File: config.mk
export PLATFORM = ihp-sg13g2
export DESIGN_NAME = mem_biu_flat
export DESIGN_NICKNAME = d
export VERILOG_FILES = /design/src/rtl/cpu_pkg.sv /design/src/rtl/mem_biu_if.sv /design/src/rtl/bus_watchdog.sv /design/src/rtl/mem_biu.sv /design/src/flat_wrapper.sv
export SDC_FILE = /design/constraint.sdc
export NUM_CORES = 1
export LEC_CHECK = 0
export BUFFER_PORTS_ARGS = -buffer_cell sg13g2_buf_4
export CORE_MARGIN = 18
export CORE_UTILIZATION = 40
export CTS_CLUSTER_DIAMETER = 60
export DETAILED_ROUTE_END_ITERATION = 7
export PLACE_DENSITY = 0.67
export SYNTH_ARGS = -nofsm -noshare
export SYNTH_HDL_FRONTEND = slang
export SYNTH_SLANG_ARGS = --single-unit
File: constraint.sdc
create_clock -name clk -period 1.8 [get_ports clk]
set_clock_uncertainty 0.1 [all_clocks]
set_input_delay 0.18 -clock clk [delete_from_list [all_inputs] [get_ports clk]]
set_output_delay 0.18 -clock clk [all_outputs]
set_load 0.01 [all_outputs]
File: src/rtl/cpu_pkg.sv
// Shared CPU-side types and widths for the bus interface unit and its environment.
package cpu_pkg;

    localparam int CPU_AW = 20;
    localparam int CPU_DW = 16;

    typedef enum logic [1:0] {
        IDLE = 2'd0,
        BUS  = 2'd1,
        ACK  = 2'd2
    } biu_state_t;

    typedef enum logic {
        OWN_IF = 1'b0,
        OWN_D  = 1'b1
    } owner_t;

endpackage

File: src/rtl/mem_biu_if.sv
// Signal bundle between the fetch/data masters, the BIU and the external memory bus.
interface mem_biu_if #(
    parameter int AW = 20,
    parameter int DW = 16
);
    logic              if_req;
    logic [AW-1:0]     if_adr;
    logic              if_ack;
    logic [DW-1:0]     if_dtr;
    logic              if_err;

    logic              d_req;
    logic              d_we;
    logic [AW-1:0]     d_adr;
    logic [DW/8-1:0]   d_be;
    logic [DW-1:0]     d_wdat;
    logic [DW-1:0]     d_rdat;
    logic              d_ack;
    logic              d_err;

    logic              m_cyc;
    logic              m_we;
    logic [AW-1:0]     m_adr;
    logic [DW/8-1:0]   m_be;
    logic [DW-1:0]     m_wdat;
    logic [DW-1:0]     m_rdat;
    logic              m_rdy;

    // BIU view of the bundle
    modport slave (
        input  if_req, if_adr, d_req, d_we, d_adr, d_be, d_wdat, m_rdat, m_rdy,
        output if_ack, if_dtr, if_err, d_rdat, d_ack, d_err,
        output m_cyc, m_we, m_adr, m_be, m_wdat
    );

    // Environment view: CPU masters plus the memory slave
    modport master (
        output if_req, if_adr, d_req, d_we, d_adr, d_be, d_wdat, m_rdat, m_rdy,
        input  if_ack, if_dtr, if_err, d_rdat, d_ack, d_err,
        input  m_cyc, m_we, m_adr, m_be, m_wdat
    );

endinterface

File: src/rtl/bus_watchdog.sv
// Saturating cycle counter that flags a bus cycle stalled for TMO cycles.
module bus_watchdog #(
    parameter int TMO = 15
) (
    input  logic clk,
    input  logic rst,
    input  logic clr,
    input  logic en,
    output logic expired
);

    localparam int            CW  = $clog2(TMO + 1);
    localparam logic [CW-1:0] LIM = CW'(TMO);

    logic [CW-1:0] cnt_q;
    logic [CW-1:0] cnt_d;

    // Next count: clear wins, then saturating increment
    always_comb begin
        cnt_d = cnt_q;
        if (clr) begin
            cnt_d = {CW{1'b0}};
        end else if (en && (cnt_q != LIM)) begin
            cnt_d = cnt_q + CW'(1);
        end else begin
            cnt_d = cnt_q;
        end
    end

    // Count register
    always_ff @(posedge clk) begin
        if (rst) begin
            cnt_q <= {CW{1'b0}};
        end else begin
            cnt_q <= cnt_d;
        end
    end

    assign expired = (cnt_q == LIM);

endmodule

File: src/rtl/mem_biu.sv
// Bus interface unit: arbitrates fetch and data masters onto one 16-bit memory bus
// transaction at a time, with wait states and a watchdog for hung cycles.
module mem_biu
    import cpu_pkg::*;
#(
    parameter int AW  = CPU_AW,
    parameter int DW  = CPU_DW,
    parameter int TMO = 15
) (
    input  logic       clk,
    input  logic       rst,
    mem_biu_if.slave   bus
);

    localparam int BW = DW / 8;

    biu_state_t      state_q, state_d;
    owner_t          owner_q, owner_d;
    owner_t          last_q, last_d;
    logic            m_cyc_q, m_cyc_d;
    logic            m_we_q, m_we_d;
    logic [AW-1:0]   m_adr_q, m_adr_d;
    logic [BW-1:0]   m_be_q, m_be_d;
    logic [DW-1:0]   m_wdat_q, m_wdat_d;
    logic            if_ack_q, if_ack_d;
    logic            if_err_q, if_err_d;
    logic [DW-1:0]   if_dtr_q, if_dtr_d;
    logic            d_ack_q, d_ack_d;
    logic            d_err_q, d_err_d;
    logic [DW-1:0]   d_rdat_q, d_rdat_d;
    logic            wd_clr_s, wd_en_s, wd_expired_s;

    bus_watchdog #(.TMO(TMO)) u_wdog (
        .clk     (clk),
        .rst     (rst),
        .clr     (wd_clr_s),
        .en      (wd_en_s),
        .expired (wd_expired_s)
    );

    // Next-state and registered-output computation
    always_comb begin
        state_d  = state_q;
        owner_d  = owner_q;
        last_d   = last_q;
        m_cyc_d  = m_cyc_q;
        m_we_d   = m_we_q;
        m_adr_d  = m_adr_q;
        m_be_d   = m_be_q;
        m_wdat_d = m_wdat_q;
        if_ack_d = 1'b0;
        if_err_d = 1'b0;
        if_dtr_d = if_dtr_q;
        d_ack_d  = 1'b0;
        d_err_d  = 1'b0;
        d_rdat_d = d_rdat_q;
        wd_clr_s = 1'b0;
        wd_en_s  = 1'b0;

        case (state_q)
            IDLE: begin
                // On a tie the master that lost the previous grant goes first
                if (bus.if_req && (!bus.d_req || (last_q == OWN_D))) begin
                    state_d  = BUS;
                    owner_d  = OWN_IF;
                    last_d   = OWN_IF;
                    m_cyc_d  = 1'b1;
                    m_adr_d  = bus.if_adr;
                    m_we_d   = 1'b0;
                    m_be_d   = {BW{1'b1}};
                    m_wdat_d = {DW{1'b0}};
                    wd_clr_s = 1'b1;
                end else if (bus.d_req) begin
                    state_d  = BUS;
                    owner_d  = OWN_D;
                    last_d   = OWN_D;
                    m_cyc_d  = 1'b1;
                    m_adr_d  = bus.d_adr;
                    m_we_d   = bus.d_we;
                    m_be_d   = bus.d_be;
                    m_wdat_d = bus.d_wdat;
                    wd_clr_s = 1'b1;
                end else begin
                    state_d = IDLE;
                end
            end
            BUS: begin
                // Slave ready takes priority over a simultaneous watchdog expiry
                if (bus.m_rdy) begin
                    state_d = ACK;
                    m_cyc_d = 1'b0;
                    if (owner_q == OWN_IF) begin
                        if_ack_d = 1'b1;
                        if_dtr_d = bus.m_rdat;
                    end else begin
                        d_ack_d = 1'b1;
                        if (!m_we_q) begin
                            d_rdat_d = bus.m_rdat;
                        end else begin
                            d_rdat_d = d_rdat_q;
                        end
                    end
                end else if (wd_expired_s) begin
                    state_d = ACK;
                    m_cyc_d = 1'b0;
                    if (owner_q == OWN_IF) begin
                        if_ack_d = 1'b1;
                        if_err_d = 1'b1;
                        if_dtr_d = {DW{1'b0}};
                    end else begin
                        d_ack_d  = 1'b1;
                        d_err_d  = 1'b1;
                        d_rdat_d = {DW{1'b0}};
                    end
                end else begin
                    wd_en_s = 1'b1;
                end
            end
            ACK: begin
                state_d = IDLE;
            end
            default: begin
                state_d = IDLE;
                m_cyc_d = 1'b0;
            end
        endcase
    end

    // State and output registers
    always_ff @(posedge clk) begin
        if (rst) begin
            state_q  <= IDLE;
            owner_q  <= OWN_IF;
            last_q   <= OWN_D;
            m_cyc_q  <= 1'b0;
            m_we_q   <= 1'b0;
            m_adr_q  <= {AW{1'b0}};
            m_be_q   <= {BW{1'b0}};
            m_wdat_q <= {DW{1'b0}};
            if_ack_q <= 1'b0;
            if_err_q <= 1'b0;
            if_dtr_q <= {DW{1'b0}};
            d_ack_q  <= 1'b0;
            d_err_q  <= 1'b0;
            d_rdat_q <= {DW{1'b0}};
        end else begin
            state_q  <= state_d;
            owner_q  <= owner_d;
            last_q   <= last_d;
            m_cyc_q  <= m_cyc_d;
            m_we_q   <= m_we_d;
            m_adr_q  <= m_adr_d;
            m_be_q   <= m_be_d;
            m_wdat_q <= m_wdat_d;
            if_ack_q <= if_ack_d;
            if_err_q <= if_err_d;
            if_dtr_q <= if_dtr_d;
            d_ack_q  <= d_ack_d;
            d_err_q  <= d_err_d;
            d_rdat_q <= d_rdat_d;
        end
    end

    assign bus.m_cyc  = m_cyc_q;
    assign bus.m_we   = m_we_q;
    assign bus.m_adr  = m_adr_q;
    assign bus.m_be   = m_be_q;
    assign bus.m_wdat = m_wdat_q;
    assign bus.if_ack = if_ack_q;
    assign bus.if_err = if_err_q;
    assign bus.if_dtr = if_dtr_q;
    assign bus.d_ack  = d_ack_q;
    assign bus.d_err  = d_err_q;
    assign bus.d_rdat = d_rdat_q;

endmodule
File: src/flat_wrapper.sv
// flat-port wrapper written by rule: the top's interface ports become plain ports
module mem_biu_flat import cpu_pkg::*;
#(
    parameter int AW  = CPU_AW,
    parameter int DW  = CPU_DW,
    parameter int TMO = 15
)
  (clk, rst, bus_if_req, bus_if_adr, bus_d_req, bus_d_we, bus_d_adr, bus_d_be, bus_d_wdat, bus_m_rdat, bus_m_rdy, bus_if_ack, bus_if_dtr, bus_if_err, bus_d_rdat, bus_d_ack, bus_d_err, bus_m_cyc, bus_m_we, bus_m_adr, bus_m_be, bus_m_wdat);
  mem_biu_if #(.AW(AW), .DW(DW)) bus_i ();
  input  logic clk;
  input  logic rst;
  input wire logic [$bits(bus_i.if_req)-1:0] bus_if_req;
  input wire logic [$bits(bus_i.if_adr)-1:0] bus_if_adr;
  input wire logic [$bits(bus_i.d_req)-1:0] bus_d_req;
  input wire logic [$bits(bus_i.d_we)-1:0] bus_d_we;
  input wire logic [$bits(bus_i.d_adr)-1:0] bus_d_adr;
  input wire logic [$bits(bus_i.d_be)-1:0] bus_d_be;
  input wire logic [$bits(bus_i.d_wdat)-1:0] bus_d_wdat;
  input wire logic [$bits(bus_i.m_rdat)-1:0] bus_m_rdat;
  input wire logic [$bits(bus_i.m_rdy)-1:0] bus_m_rdy;
  output wire logic [$bits(bus_i.if_ack)-1:0] bus_if_ack;
  output wire logic [$bits(bus_i.if_dtr)-1:0] bus_if_dtr;
  output wire logic [$bits(bus_i.if_err)-1:0] bus_if_err;
  output wire logic [$bits(bus_i.d_rdat)-1:0] bus_d_rdat;
  output wire logic [$bits(bus_i.d_ack)-1:0] bus_d_ack;
  output wire logic [$bits(bus_i.d_err)-1:0] bus_d_err;
  output wire logic [$bits(bus_i.m_cyc)-1:0] bus_m_cyc;
  output wire logic [$bits(bus_i.m_we)-1:0] bus_m_we;
  output wire logic [$bits(bus_i.m_adr)-1:0] bus_m_adr;
  output wire logic [$bits(bus_i.m_be)-1:0] bus_m_be;
  output wire logic [$bits(bus_i.m_wdat)-1:0] bus_m_wdat;
  assign bus_i.if_req = bus_if_req;
  assign bus_i.if_adr = bus_if_adr;
  assign bus_i.d_req = bus_d_req;
  assign bus_i.d_we = bus_d_we;
  assign bus_i.d_adr = bus_d_adr;
  assign bus_i.d_be = bus_d_be;
  assign bus_i.d_wdat = bus_d_wdat;
  assign bus_i.m_rdat = bus_m_rdat;
  assign bus_i.m_rdy = bus_m_rdy;
  assign bus_if_ack = bus_i.if_ack;
  assign bus_if_dtr = bus_i.if_dtr;
  assign bus_if_err = bus_i.if_err;
  assign bus_d_rdat = bus_i.d_rdat;
  assign bus_d_ack = bus_i.d_ack;
  assign bus_d_err = bus_i.d_err;
  assign bus_m_cyc = bus_i.m_cyc;
  assign bus_m_we = bus_i.m_we;
  assign bus_m_adr = bus_i.m_adr;
  assign bus_m_be = bus_i.m_be;
  assign bus_m_wdat = bus_i.m_wdat;
  mem_biu #(.AW(AW), .DW(DW), .TMO(TMO)) u_core (.clk(clk), .rst(rst), .bus(bus_i));
endmodule
==> results.md, run 1 <==
- Synthesis-to-finish area growth: 60.98%
- Slew Viols, Final: 0
- Tightest Pin Transition: ~350 ps
- Vias/cell: 4.835
- Crit path required time: 1920 ps
- Setup Buffers After CTS: 0
- Largest net degree at the start of global routing: 17
- Min Tclk post-route: 1686 ps
- Part of the power in registers: ~61%
- Detailed Routing Iterations Pass 1: 4
- Core Box Area: about 17000 um^2
- CP Max Fanout: 7
- Final ANT Viol Nets: 0
- Routed wire length: 16670 um
- Critical Path End Type: register
- Synth cell types: 27
- Fmax: between 0.5 and 0.6 GHz
- Internal power: 3.650 mW
- Setup violators final: 0
- Placer congestion estimate: 0.5788
- Worst-Skew Late Latency: 340 ps
- IO Port Bufs: between 150 and 200
- Initial antenna violation count: 0
- Final instance area: about 11000 um^2
- Hold path cells: 4
- Ports: approximately 160
- Share of cells above drive strength 1: 25.91%
- Area of the multi-input gates: 2602 um^2
- FF-to-FF path depth: 6
- Longest Clk Path Bufs: 2
- Failing checks: fanout limit
- Well Taps: 0
- Final Hold Viols: 0
- Worst endpoint data arrival time: 1810 ps
- MaxCap Viol Count: 0
- Comb power frac: 12.3%
- N_diodes: 0
- RSZ-0062 raised after global routing: no
- Vias in the first global route: 3683
- CTS Buf Count: 17
- Die Height: 168.8 um
- Number of remaining DRC errors: 0
- Die Area: 28490 um^2
- Starting DRT DRC Count: 137
- Total routing usage reported by global routing: 7.983%
- H-tree Lvls: 4
- Worst r2r dst: u_core.bus.d_rdat[14]$_SDFFE_PP0P_
- Wire per inst: 23.34 um
- Hpwl dp: 13000 um
- Wire length on Metal4: 117 um
- Sw Pwr: 0.7616 mW
- Grt total ovfl: 0
- Switching power share of the total: 17.26%
- Fillers: 782
- Mapped Area: 7054 um^2
- Syn_area_per_cell: 18.56 um^2
- Tot Pwr: 4.412 mW
- Clk sinks: 84
- Tcrit/Tclk final: 93.65%
- Hold path startpoint: bus_m_rdy
- Dpl cell area: roughly 10000 um^2
- Hold Path End: u_core.bus.m_cyc$_SDFFE_PP0P_
- Status: finished with violations
- Register Area: roughly 4000 um^2
- Worst reg-to-reg setup slack: around 110 ps
- CTS clk-pin slew, worst paths: 30 ps
- Leakage power total: about 460 nW
- First-pass GRT wire length: 25280 um
- HP Class: input pin to register
- Fin Setup TNS: 0 ps
- DRT Metal2 WL: 8928 um
- NumNets Final: 784
- CP Launch Type: register
- Wire length on Metal3: 7622 um
- Crit Path Category: register to register
- Post-layout util: 66.70%
- Post-synthesis register bit count: 84
- Die X: 168.8 um
- Power Dens Cells: 388.5 nW/um^2
- Yosys Warn Count: 1
- Vias: ~3.5k
- CTS tree: done
- Num rows: 34
- Critical R2R Launch: u_core.state_q[1]$_SDFFE_PP0P_
- Final WS setup: 114.4 ps
- Dpl ws: 429.7 ps
- Clk pwr share: 26.9%
- Max-fanout violation count: 1
- Slew headroom: between 80% and 90%
- Cells after Synth: 380
- Worst vdd ir: between 8000 and 9000 uV
- Initial Utilization: 41.43%
- Sequential share of the synthesized area: roughly three fifths
- Root Buffer: buf_4
- Primary FF master, synth: dfrbpq_1
-- power by group through the flow --
stage	logic, mW	registers, mW	clock network [mW]
3_3_place_gp	0.459	2.71	0
2_1_floorplan	0.193	2.71	0
5_1_grt	0.592	2.69	1.30
4_1_cts	0.521	2.68	1.22
6_report	0.543	2.68	1.19
3_5_place_dp	0.463	2.71	0
-- cell usage in the layout, fill, tap and decap left out --
cell type,n
nand2_1,23
nor4_1,2
nand4_1,2
and2_1,19
inv_1,32
nor2_2,1
dlygate4sd3_1,58
a22oi_1,1
nand3_1,1
tiehi,84
buf_4,156
buf_2,3
nor2_1,9
buf_8,16
mux2_1,26
or2_1,1
a21oi_2,1
nor3_1,8
o21ai_1,64
nor2b_1,36
nor2b_2,1
a21oi_1,22
buf_1,33
xnor2_1,1
and4_2,1
nand3b_1,21
nand2b_1,2
dfrbpq_1,84
mux2_2,6
-- how the worst max path moves through the flow --
stage	from	to	slack, ps	cells after the start
finish	u_core.state_q[1]$_SDFFE_PP0P_	u_core.bus.d_rdat[14]$_SDFFE_PP0P_	110	6
global route	u_core.owner_q$_SDFFE_PP0P_	u_core.bus.d_rdat[14]$_SDFFE_PP0P_	20	6
CTS	u_core.u_wdog.cnt_q[1]$_SDFFE_PP0P_	u_core.bus.if_dtr[1]$_SDFFE_PP0P_	410	5
detailed placement	u_core.u_wdog.cnt_q[1]$_SDFFE_PP0P_	u_core.bus.if_dtr[1]$_SDFFE_PP0P_	430	5
global placement	u_core.u_wdog.cnt_q[1]$_SDFFE_PP0P_	u_core.bus.if_dtr[3]$_SDFFE_PP0P_	480	5
floorplan	u_core.u_wdog.cnt_q[1]$_SDFFE_PP0P_	u_core.bus.if_dtr[10]$_SDFFE_PP0P_	590	5
-- what timing repair did --
| item | in CTS | in global routing |
|---|---|---|
| endpoints found under the hold margin | 40 | 30 |
| hold buffers | 40 | 18 |
| resized for setup | 0 | 0 |
-- stage by stage --
| step | instances | hold WS (ps) |
|---|---|---|
| 2_1_floorplan | 463 | 175.1 |
| 3_3_place_gp | 627 | 175.7 |
| 3_5_place_dp | 627 | 181.2 |
| 4_1_cts | 696 | 0.6191 |
| 5_1_grt | 714 | 9.703 |
| 6_report | 714 | 16.65 |
-- cells in the mapped netlist (2+ instances only) --
library cell / n / area share (%)
mux2_1: 26 / 6.7
nand3b_1: 21 / 3.8
nand2_1: 23 / 2.4
nor4_1: 2 / 0.31
buf_2: 5 / 0.64
and2_1: 19 / 2.4
a21oi_1: 22 / 2.8
o21ai_1: 64 / 8.2
mux2_2: 6 / 1.7
inv_1: 20 / 1.5
nor2_1: 9 / 0.93
nand2b_1: 2 / 0.26
nor2b_1: 36 / 4.6
nand4_1: 2 / 0.31
buf_1: 21 / 2.2
dfrbpq_1: 84 / 58
nor3_1: 8 / 1.0
-- logic make-up (layout without fill, tap and decap cells) --
kind of cell / after synthesis / after routing / synth area share, %
and+or+nand+nor: 127 / 127 / 16.87
AOI/OAI and AO/OA: 88 / 88 / 11.42
DFF: 84 / 84 / 58.33
buffers and inverters: 47 / 298 / 4.681
muxes: 32 / 32 / 8.385
other: 1 / 84 / 0.1029
xor gates and xnor gates: 1 / 1 / 0.2058
-- registers in the layout, indices dropped and copies added (netlist names), 2 cells and up --
register / count
u_core.bus.m_adr: 20
u_core.bus.d_rdat: 16
u_core.bus.if_dtr: 16
u_core.bus.m_wdat: 16
u_core.u_wdog.cnt_q: 4
u_core.bus.m_be: 2
u_core.state_q: 2
-- layer usage --
| metal | GRT usage [%] | vias to the layer above | share of wire (%) |
|---|---|---|---|
| Metal2 | 19.69 | 1505 | 54 |
| Metal4 | 0 | 0 | 0.70 |
| Metal3 | 13.00 | 25 | 46 |
| Metal1 | - | 1922 | - |
| Metal5 | 0 | - | 0 |
-- area by class of cell --
cell class                 count  area share [%]
tie                           84           5.368
multi-input combinational    248           22.91
sequential                    84           36.24
clock inverter                12          0.5752
timing repair buffer         249           30.50
clock buffer                  17           3.451
inverter                      20          0.9586
-- critical path: stages (launching register included) --
cell and delay, ps:
dfrbpq_1 220, nand2b_1 120, nor3_1 50, a22oi_1 290, buf_1 230, mux2_1 190, dlygate4sd3_1 380
No activity file was read; power rests on OpenSTA's default activity.
==> run 2: changes to the inputs <==
--- a/config.mk
+++ b/config.mk
@@ -6,11 +6,13 @@
 export NUM_CORES = 1
 export LEC_CHECK = 0
 export BUFFER_PORTS_ARGS = -buffer_cell sg13g2_buf_4
+export CELL_PAD_IN_SITES_DETAIL_PLACEMENT = 1
+export CELL_PAD_IN_SITES_GLOBAL_PLACEMENT = 2
 export CORE_MARGIN = 18
-export CORE_UTILIZATION = 40
+export CORE_UTILIZATION = 35
 export CTS_CLUSTER_DIAMETER = 60
 export DETAILED_ROUTE_END_ITERATION = 7
-export PLACE_DENSITY = 0.67
+export PLACE_DENSITY_LB_ADDON = 0.1
 export SYNTH_ARGS = -nofsm -noshare
 export SYNTH_HDL_FRONTEND = slang
 export SYNTH_SLANG_ARGS = --single-unit
==> run 2 against run 1 <==
Routed wire length grew 3.2%. Register-to-register slack better by 340 ps. Die area increased by 11%. Combinational power down 8.7%. The run still ends with fanout limit unresolved. Core utilization down 11 points. Global-route usage fell by 0.51 points.
==> results.md, run 2 (synthesis gave the netlist of run 1 again) <==
- CP Launch Type: input pin
- Post_cts resized: 0 (unchanged)
- Leakage power total: 571.4 nW (+24%)
- Die X: 178.0 um (+5.4%)
- Longest Clk Path Bufs: 2 (unchanged)
- Fillers: 1296 (+66%)
- Max-fanout violation count: 1 (unchanged)
- Synthesis-to-finish area growth: 57.30%
- Slowest Stage Delay on Critical Path: 360 ps (-20 ps)
- Final Hold Viols: 0 (unchanged)
- Slew Viols, Final: 0 (unchanged)
- Setup Buffers After CTS: 0 (unchanged)
- Grt total ovfl: 0 (unchanged)
- CTS clk-pin slew, worst paths: 30 ps (about the same)
- Worst endpoint data arrival time: 1490 ps (-320 ps)
- Routed wire length: 17210 um (+3.2%)
- Crit-path slowest cell: dlygate4sd3_1
- Setup violators final: 0 (unchanged)
- Buf/Inv on CP: 4 (+2)
- Fin Setup TNS: 0 ps (unchanged)
- Part of the power in registers: 52.3% (-8.5 points)
- GR peak layer: Metal2
- Largest net degree at the start of global routing: 17 (unchanged)
- Die Area: 31670 um^2 (+11%)
- Number of remaining DRC errors: 0 (unchanged)
- Fmax: 0.7045 GHz (+19%)
- Most common cell after layout, fill and taps aside: buf_4
- Sw Pwr: 0.8625 mW (+13%)
- H-tree Lvls: 4 (unchanged)
- Hold path startpoint: bus_d_be[1]
- Critical Path End Type: register
- Placer congestion estimate: 0.5286 (-8.7%)
- Clk pwr share: 38.0% (+11 points)
- Cell depth of the worst setup path: 7 (+1)
- Hold_buf cts: 19 (-53%)
- Die Height: 178.0 um (+5.4%)
- Internal power: 4.269 mW (+17%)
- IO Port Bufs: 155 (unchanged)
- Dpl ws: 431.6 ps (+1.938 ps)
- Tcrit/Tclk final: 78.86% (-15 points)
- Most frequent cells in the layout: 155 x buf_4, 84 x dfrbpq_1, 84 x tiehi
- Final ANT Viol Nets: 0 (unchanged)
- GR Util Metal3: 11.41% (-1.6 points)
- Hold Path End: u_core.bus.m_be[1]$_SDFFE_PP0P_
- Share of cells above drive strength 1: 27.03% (+1.1 points)
- Slew headroom: 85.45% (-0.71 points)
- Comb power frac: 9.7% (-2.6 points)
- N_diodes: 0 (unchanged)
- Worst r2r dst: u_core.bus.if_dtr[1]$_SDFFE_PP0P_
- CTS tree: done
- CTS Buf Count: 17 (unchanged)
- Min Tclk post-route: 1419 ps (-266.2 ps)
- Tightest Pin Transition: 364.7 ps (+17.86 ps)
- Final WS setup: 380.6 ps (+266.2 ps)
- FF-to-FF path depth: 5 (-1)
- Crit path required time: 1870 ps (-50 ps)
- Well Taps: 0 (unchanged)
- Crit-path leading delay family: buffers and inverters
- Worst vdd ir: 9704 uV (+16%)
- Num rows: 37 (+8.8%)
- Initial antenna violation count: 0 (unchanged)
- Vias in the first global route: 3822 (+3.8%)
- Worst-Skew Late Latency: 290 ps (-50 ps)
- NumNets Final: 747 (-4.7%)
- Hpwl dp: 13970 um (+7.4%)
- Crit Path Category: input pin to register
- Root Buffer: buf_8
- Switching power share of the total: 16.81% (-0.46 points)
- Total routing usage reported by global routing: 7.477% (-0.51 points)
- Initial Utilization: 35.62% (-5.8 points)
- Clk sinks: 84 (unchanged)
- MaxCap Viol Count: 0 (unchanged)
- Ports: 156 (unchanged)
- Starting DRT DRC Count: 100 (-27%)
- Status: finished with violations
- Failing checks: fanout limit
- Hold path cells: 3 (-1)
- CP Max Fanout: 7 (unchanged)
- Power Dens Cells: 462.5 nW/um^2 (+19%)
- Max FFs per register: 20 (unchanged)
- Worst reg-to-reg setup slack: 450 ps (+340 ps)
- Critical R2R Launch: u_core.u_wdog.cnt_q[1]$_SDFFE_PP0P_
- First-pass GRT wire length: 26360 um (+4.3%)
- Detailed Routing Iterations Pass 1: 4 (unchanged)
- Crit-path cells: dlygate4sd3_1 -> buf_4 -> buf_1 -> nor2b_1 -> buf_1 -> and2_1 -> mux2_1
- Vias/cell: 4.866 (+0.64%)
- HP Class: input pin to register
- Vias: 3294 (-4.6%)
- Most frequent CP cell: buf_1
- Wire per inst: 25.42 um (+8.9%)
- Core Box Area: 19800 um^2 (+16%)
- RSZ-0062 raised after global routing: no
- Metal2 usage in global routing: 19.38% (-0.30 points)
- Metal4 usage: 0% (unchanged)
==> run 2: cell count changes in the layout (fill, tap and decap cells not counted) <==
cell	delta
buf_8	-15
buf_2	-2
buf_4	-1
buf_16	+16
dlygate4sd3_1	-38
buf_1	+3
==> run 2: worst max path at each step <==
stage,from,to
after floorplan,u_core.u_wdog.cnt_q[1]$_SDFFE_PP0P_,u_core.bus.if_dtr[10]$_SDFFE_PP0P_
after global placement,rst,u_core.bus.if_dtr[4]$_SDFFE_PP0P_
after detailed placement,rst,u_core.bus.d_rdat[5]$_SDFFE_PP0P_
after CTS,rst,u_core.bus.d_rdat[5]$_SDFFE_PP0P_
after global routing,rst,u_core.bus.if_dtr[1]$_SDFFE_PP0P_
final,rst,u_core.bus.d_rdat[5]$_SDFFE_PP0P_
==> run 2: cell type report <==
type                       instances  area (um^2)  area share, %
clock buffer                      17        749.3          6.753
clock inverter                    12        65.32         0.5886
inverter                          20        108.9         0.9810
multi-input combinational        248         2602          23.45
sequential                        84         4115          37.08
tie                               84        609.6          5.494
timing repair buffer             212         2847          25.65
==> run 2: stage by stage <==
| stage | area (um^2) | std cells | power (mW) | utilization (%) | hold WS (ps) |
|---|---|---|---|---|---|
| after floorplan | 7657 | 463 | 2.908 | - | 175.1 |
| after global placement | 9956 | 628 | 3.169 | 50.27 | 175.5 |
| after detailed placement | 9956 | 628 | 3.181 | 50.27 | 179.7 |
| after CTS | 11080 | 676 | 5.181 | 55.95 | 1.894 |
| after global routing | 11100 | 677 | 5.306 | 56.03 | 12.77 |
| final | 11100 | 677 | 5.132 | 56.03 | 13.41 |
==> run 2: tightest hold or removal path, cell delays in order <==
cell    delay (ps)
buf_4           60
nor3_1          40
nor2_1          50
==> run 2: layer usage <==
metal	up-vias	wire length, um
Metal5	-	0
Metal1	1852	-
Metal4	0	76
Metal3	12	7281
Metal2	1430	9848
==> run 2: power by group through the flow <==
stage               Sequential [mW]  Combinational (mW)  Clock (mW)
floorplan                      2.71               0.193           0
global placement               2.71               0.462           0
detailed placement             2.71               0.473           0
CTS                            2.69               0.501        1.99
global route                   2.69               0.548        2.07
finish                         2.68               0.496        1.95
==> run 3: changes to the inputs <==
--- a/config.mk
+++ b/config.mk
@@ -5,11 +5,12 @@
 export SDC_FILE = /design/constraint.sdc
 export NUM_CORES = 1
 export LEC_CHECK = 0
+export ABC_AREA = 1
 export BUFFER_PORTS_ARGS = -buffer_cell sg13g2_buf_4
 export CELL_PAD_IN_SITES_DETAIL_PLACEMENT = 1
 export CELL_PAD_IN_SITES_GLOBAL_PLACEMENT = 2
 export CORE_MARGIN = 18
-export CORE_UTILIZATION = 35
+export CORE_UTILIZATION = 28
 export CTS_CLUSTER_DIAMETER = 60
 export DETAILED_ROUTE_END_ITERATION = 7
 export PLACE_DENSITY_LB_ADDON = 0.1
==> constraint.sdc (replaced) <==
create_clock -name clk -period 1.2 [get_ports clk]
set_clock_uncertainty 0.1 [all_clocks]
set_input_delay 0.12 -clock clk [delete_from_list [all_inputs] [get_ports clk]]
set_output_delay 0.12 -clock clk [all_outputs]
set_load 0.01 [all_outputs]
==> run 3 against run 2 <==
The run still ends with fanout limit unresolved. Clock power up 51%. Die area up 20%. Total power up 62%. Global-route usage down 0.35 points. Setup slack worse by 300 ps. Non-clock buffer count up 78. Via count up 18%. Sequential share of layout area down 3.3 points. Flip-flop and latch count unchanged. Largest cell class unchanged. Largest power group unchanged. Highest routed layer unchanged.
==> results.md, run 3 <==
- Post-synthesis register bit count: 84 (unchanged)
- FF-to-FF path depth: 9 (+4)
- Post-layout util: 49.72% (-6.3 points)
- Slew Viols, Final: 0 (unchanged)
- Hold Path End: u_core.bus.d_rdat[6]$_SDFFE_PP0P_
- Tightest Pin Transition: 181.3 ps (-183.4 ps)
- Fmax: 0.8963 GHz
- N_diodes: 0 (unchanged)
- Routed wire length: 19750 um (+15%)
- Max-fanout violation count: 1 (unchanged)
- Worst vdd ir: 15490 uV (+60%)
- Die Height: 194.9 um (+9.5%)
- Slew headroom: 92.77% (+7.3 points)
- Hpwl dp: 15430 um (+10%)
- Largest net degree at the start of global routing: 17 (unchanged)
- Yosys Warn Count: 1 (unchanged)
- Fin Setup TNS: 0 ps (unchanged)
- Part of the power in registers: 50.2% (-2.1 points)
- Area of the multi-input gates: 2555 um^2 (-1.8%)
- Synth area leader: dfrbpq_1
- Final Hold Viols: 0 (unchanged)
- Fillers: 1653 (+28%)
- Number of remaining DRC errors: 0 (unchanged)
- Hold_ws: 7.730 ps (-5.681 ps)
- Die X: 194.9 um (+9.5%)
- CTS tree: done
- Vias/cell: 4.800 (-1.3%)
- Wire per inst: 24.32 um (-4.3%)
- Worst reg-to-reg setup slack: 80 ps (-370 ps)
- Register Area: 4121 um^2 (+0.13%)
- Sequential share of the synthesized area: 58.25% (-0.085 points)
- CP Launch Type: register
- Cells after Synth: 437 (+15%)
- Starting DRT DRC Count: 145 (+45%)
- Vias in the first global route: 4376 (+14%)
- Comb power frac: 14.2% (+4.5 points)
- Max FFs per register: 20 (unchanged)
- Root Buffer: buf_8
- First-pass GRT wire length: 30420 um (+15%)
- Initial Utilization: 28.78% (-6.8 points)
- Sw Pwr: 1.540 mW (+79%)
- Total routing usage reported by global routing: 7.132% (-0.35 points)
- Clk pwr share: 35.6% (-2.4 points)
- CTS clk-pin slew, worst paths: 30 ps (about the same)
- Hold path startpoint: bus_m_rdat[6]
- Failing checks: fanout limit
- RSZ-0062 raised after global routing: yes
- Buf/Inv on CP: 3 (-1)
- Syn_area_per_cell: 16.17 um^2 (-13%)
- Longest Clk Path Bufs: 2 (unchanged)
- Num rows: 41 (+11%)
- Internal power: 6.756 mW (+58%)
- Vias: 3898 (+18%)
- Detailed Routing Iterations Pass 1: 4 (unchanged)
- Clk sinks: 84 (unchanged)
- Share of cells above drive strength 1: 27.71% (+0.68 points)
- CP Max Fanout: 8 (+1)
- Most frequent cells in the layout: 163 x buf_4, 89 x nor2_1, 84 x nand2_1, 84 x tiehi, 81 x dfrbpq_1
- Leakage power total: 805.0 nW (+41%)
- MaxCap Viol Count: 0 (unchanged)
- Setup violators final: 0 (unchanged)
- Ports: 156 (unchanged)
- Final ANT Viol Nets: 0 (unchanged)
- Well Taps: 0 (unchanged)
- Synth top area cells: dfrbpq_1 58%, nor2_1 9.1%, nand2_1 8.7%, o21ai_1 6.2%, nand4_1 4.0%
- Slowest Stage Delay on Critical Path: 190 ps (-170 ps)
- Crit-path cells: nand2_2 -> nor2b_2 -> nand2_2 -> nand2_2 -> buf_4 -> buf_2 -> nor2b_2 -> buf_1 -> nor3_1
- Primary FF master, synth: dfrbpq_1
- H-tree Lvls: 4 (unchanged)
- Power Dens Cells: 679.8 nW/um^2 (+47%)
- Switching power share of the total: 18.56% (+1.8 points)
- Top cells by count, synth: 89 x nor2_1, 85 x nand2_1, 84 x dfrbpq_1, 48 x o21ai_1, 26 x nand4_1
- Share of the synthesized area in the top cell type: 58.25% (-0.085 points)
- Worst r2r dst: u_core.u_wdog.cnt_q[0]$_SDFFE_PP0P_
- Grt total ovfl: 0 (unchanged)
- Most common cell in the synthesized netlist: nor2_1
- Crit-path slowest cell: dfrbpq_2
- HP Class: input pin to register
- NumNets Final: 882 (+18%)
- Initial antenna violation count: 0 (unchanged)
- Most frequent CP cell: nand2_2
- Worst endpoint data arrival time: 1180 ps (-310 ps)
- Critical R2R Launch: u_core.u_wdog.cnt_q[0]$_SDFFE_PP0P_
- IO Port Bufs: 155 (unchanged)
- Most common cell after layout, fill and taps aside: buf_4
- Tot Pwr: 8.297 mW (+62%)
- Mapped Area: 7065 um^2 (+0.15%)
- Synthesis-to-finish area growth: 72.75%
- Synth cell types: 21 (-22%)
- Hold path cells: 4 (+1)
- Crit path required time: 1260 ps (-610 ps)
- Core Box Area: 24550 um^2 (+24%)
- Crit-path leading delay family: simple AND/OR/NAND/NOR gates
- Die Area: 37970 um^2 (+20%)
- Min Tclk post-route: 1116 ps
- Tcrit/Tclk final: 92.98%
- CTS Buf Count: 17 (unchanged)
- Placer congestion estimate: 0.5718 (+8.2%)
- Worst-Skew Late Latency: 300 ps (about the same)
- Crit Path Category: register to register
- Status: finished with violations
- Critical Path End Type: register
==> run 3: cell families after synthesis <==
logic type | Yosys count | share of synthesized area [%]
simple gates | 229 | 26.04
buf+inv | 49 | 5.702
compound gates | 74 | 9.905
flops | 84 | 58.25
other cells | 1 | 0.1027
==> run 3: power groups by stage <==
stage          clock network [mW]  registers, mW  logic [mW]
3_5_place_dp                    0           4.20        1.01
3_3_place_gp                    0           4.20       0.996
4_1_cts                      3.03           4.17        1.14
2_1_floorplan                   0           4.22       0.404
6_report                     2.95           4.17        1.18
5_1_grt                      3.14           4.18        1.30
==> run 3: stage by stage <==
stage               instances  instance area (um^2)  setup slack (ps)
floorplan                 520                  7668             156.7
CTS                       800                 12000             9.854
finish                    812                 12210             84.24
detailed placement        707                 10140             10.78
global placement          707                 10140             27.94
global route              812                 12210            -21.93
==> run 3: what timing repair did <==
item,CTS,global route
hold buffers,64,0
gates cloned,0,0
hold endpoints to repair,49,0
setup buffers,0,12
pin swaps,0,9
endpoints found under the setup margin,1,61
resized for setup,1,26
==> run 3: worst max-delay path by stage <==
| stage | depth (start not counted) | to | slack, ps | from |
|---|---|---|---|---|
| floorplan | 9 | u_core.bus.if_dtr[10]$_SDFFE_PP0P_ | 160 | u_core.u_wdog.cnt_q[1]$_SDFFE_PP0P_ |
| global placement | 7 | u_core.bus.if_dtr[8]$_SDFFE_PP0P_ | 30 | u_core.state_q[0]$_SDFFE_PP0P_ |
| detailed placement | 8 | u_core.u_wdog.cnt_q[1]$_SDFFE_PP0P_ | 10 | u_core.state_q[0]$_SDFFE_PP0P_ |
| CTS | 6 | u_core.bus.d_rdat[0]$_SDFFE_PP0P_ | 10 | u_core.owner_q$_SDFFE_PP0P_ |
| global route | 9 | u_core.bus.m_adr[7]$_SDFFE_PP0P_ | -20 | u_core.state_q[1]$_SDFFE_PP0P_ |
| finish | 9 | u_core.u_wdog.cnt_q[0]$_SDFFE_PP0P_ | 80 | u_core.u_wdog.cnt_q[0]$_SDFFE_PP0P_ |
==> run 3: metal layers <==
metal	vias to the layer above	part of all wire [%]	GRT usage [%]	wire (um)
Metal5	-	0	0	0
Metal4	0	0.73	0.1390	144
Metal3	25	43	10.79	8465
Metal2	1712	56	18.50	11140
Metal1	2161	-	-	-
==> run 3: worst min-delay path: stages <==
cell and delay, ps:
buf_4 60, nand2_1 70, nand2_1 60, nor2b_1 70
==> run 3: cell type report <==
cell class                      instances  area share, %
Sequential cell                        84          33.76
Timing Repair Buffer                  290          32.61
Multi-Input combinational cell        303          20.93
Clock buffer                           17          6.139
Tie cell                               84          4.995
Inverter                               22          1.026
Clock inverter                         12         0.5352
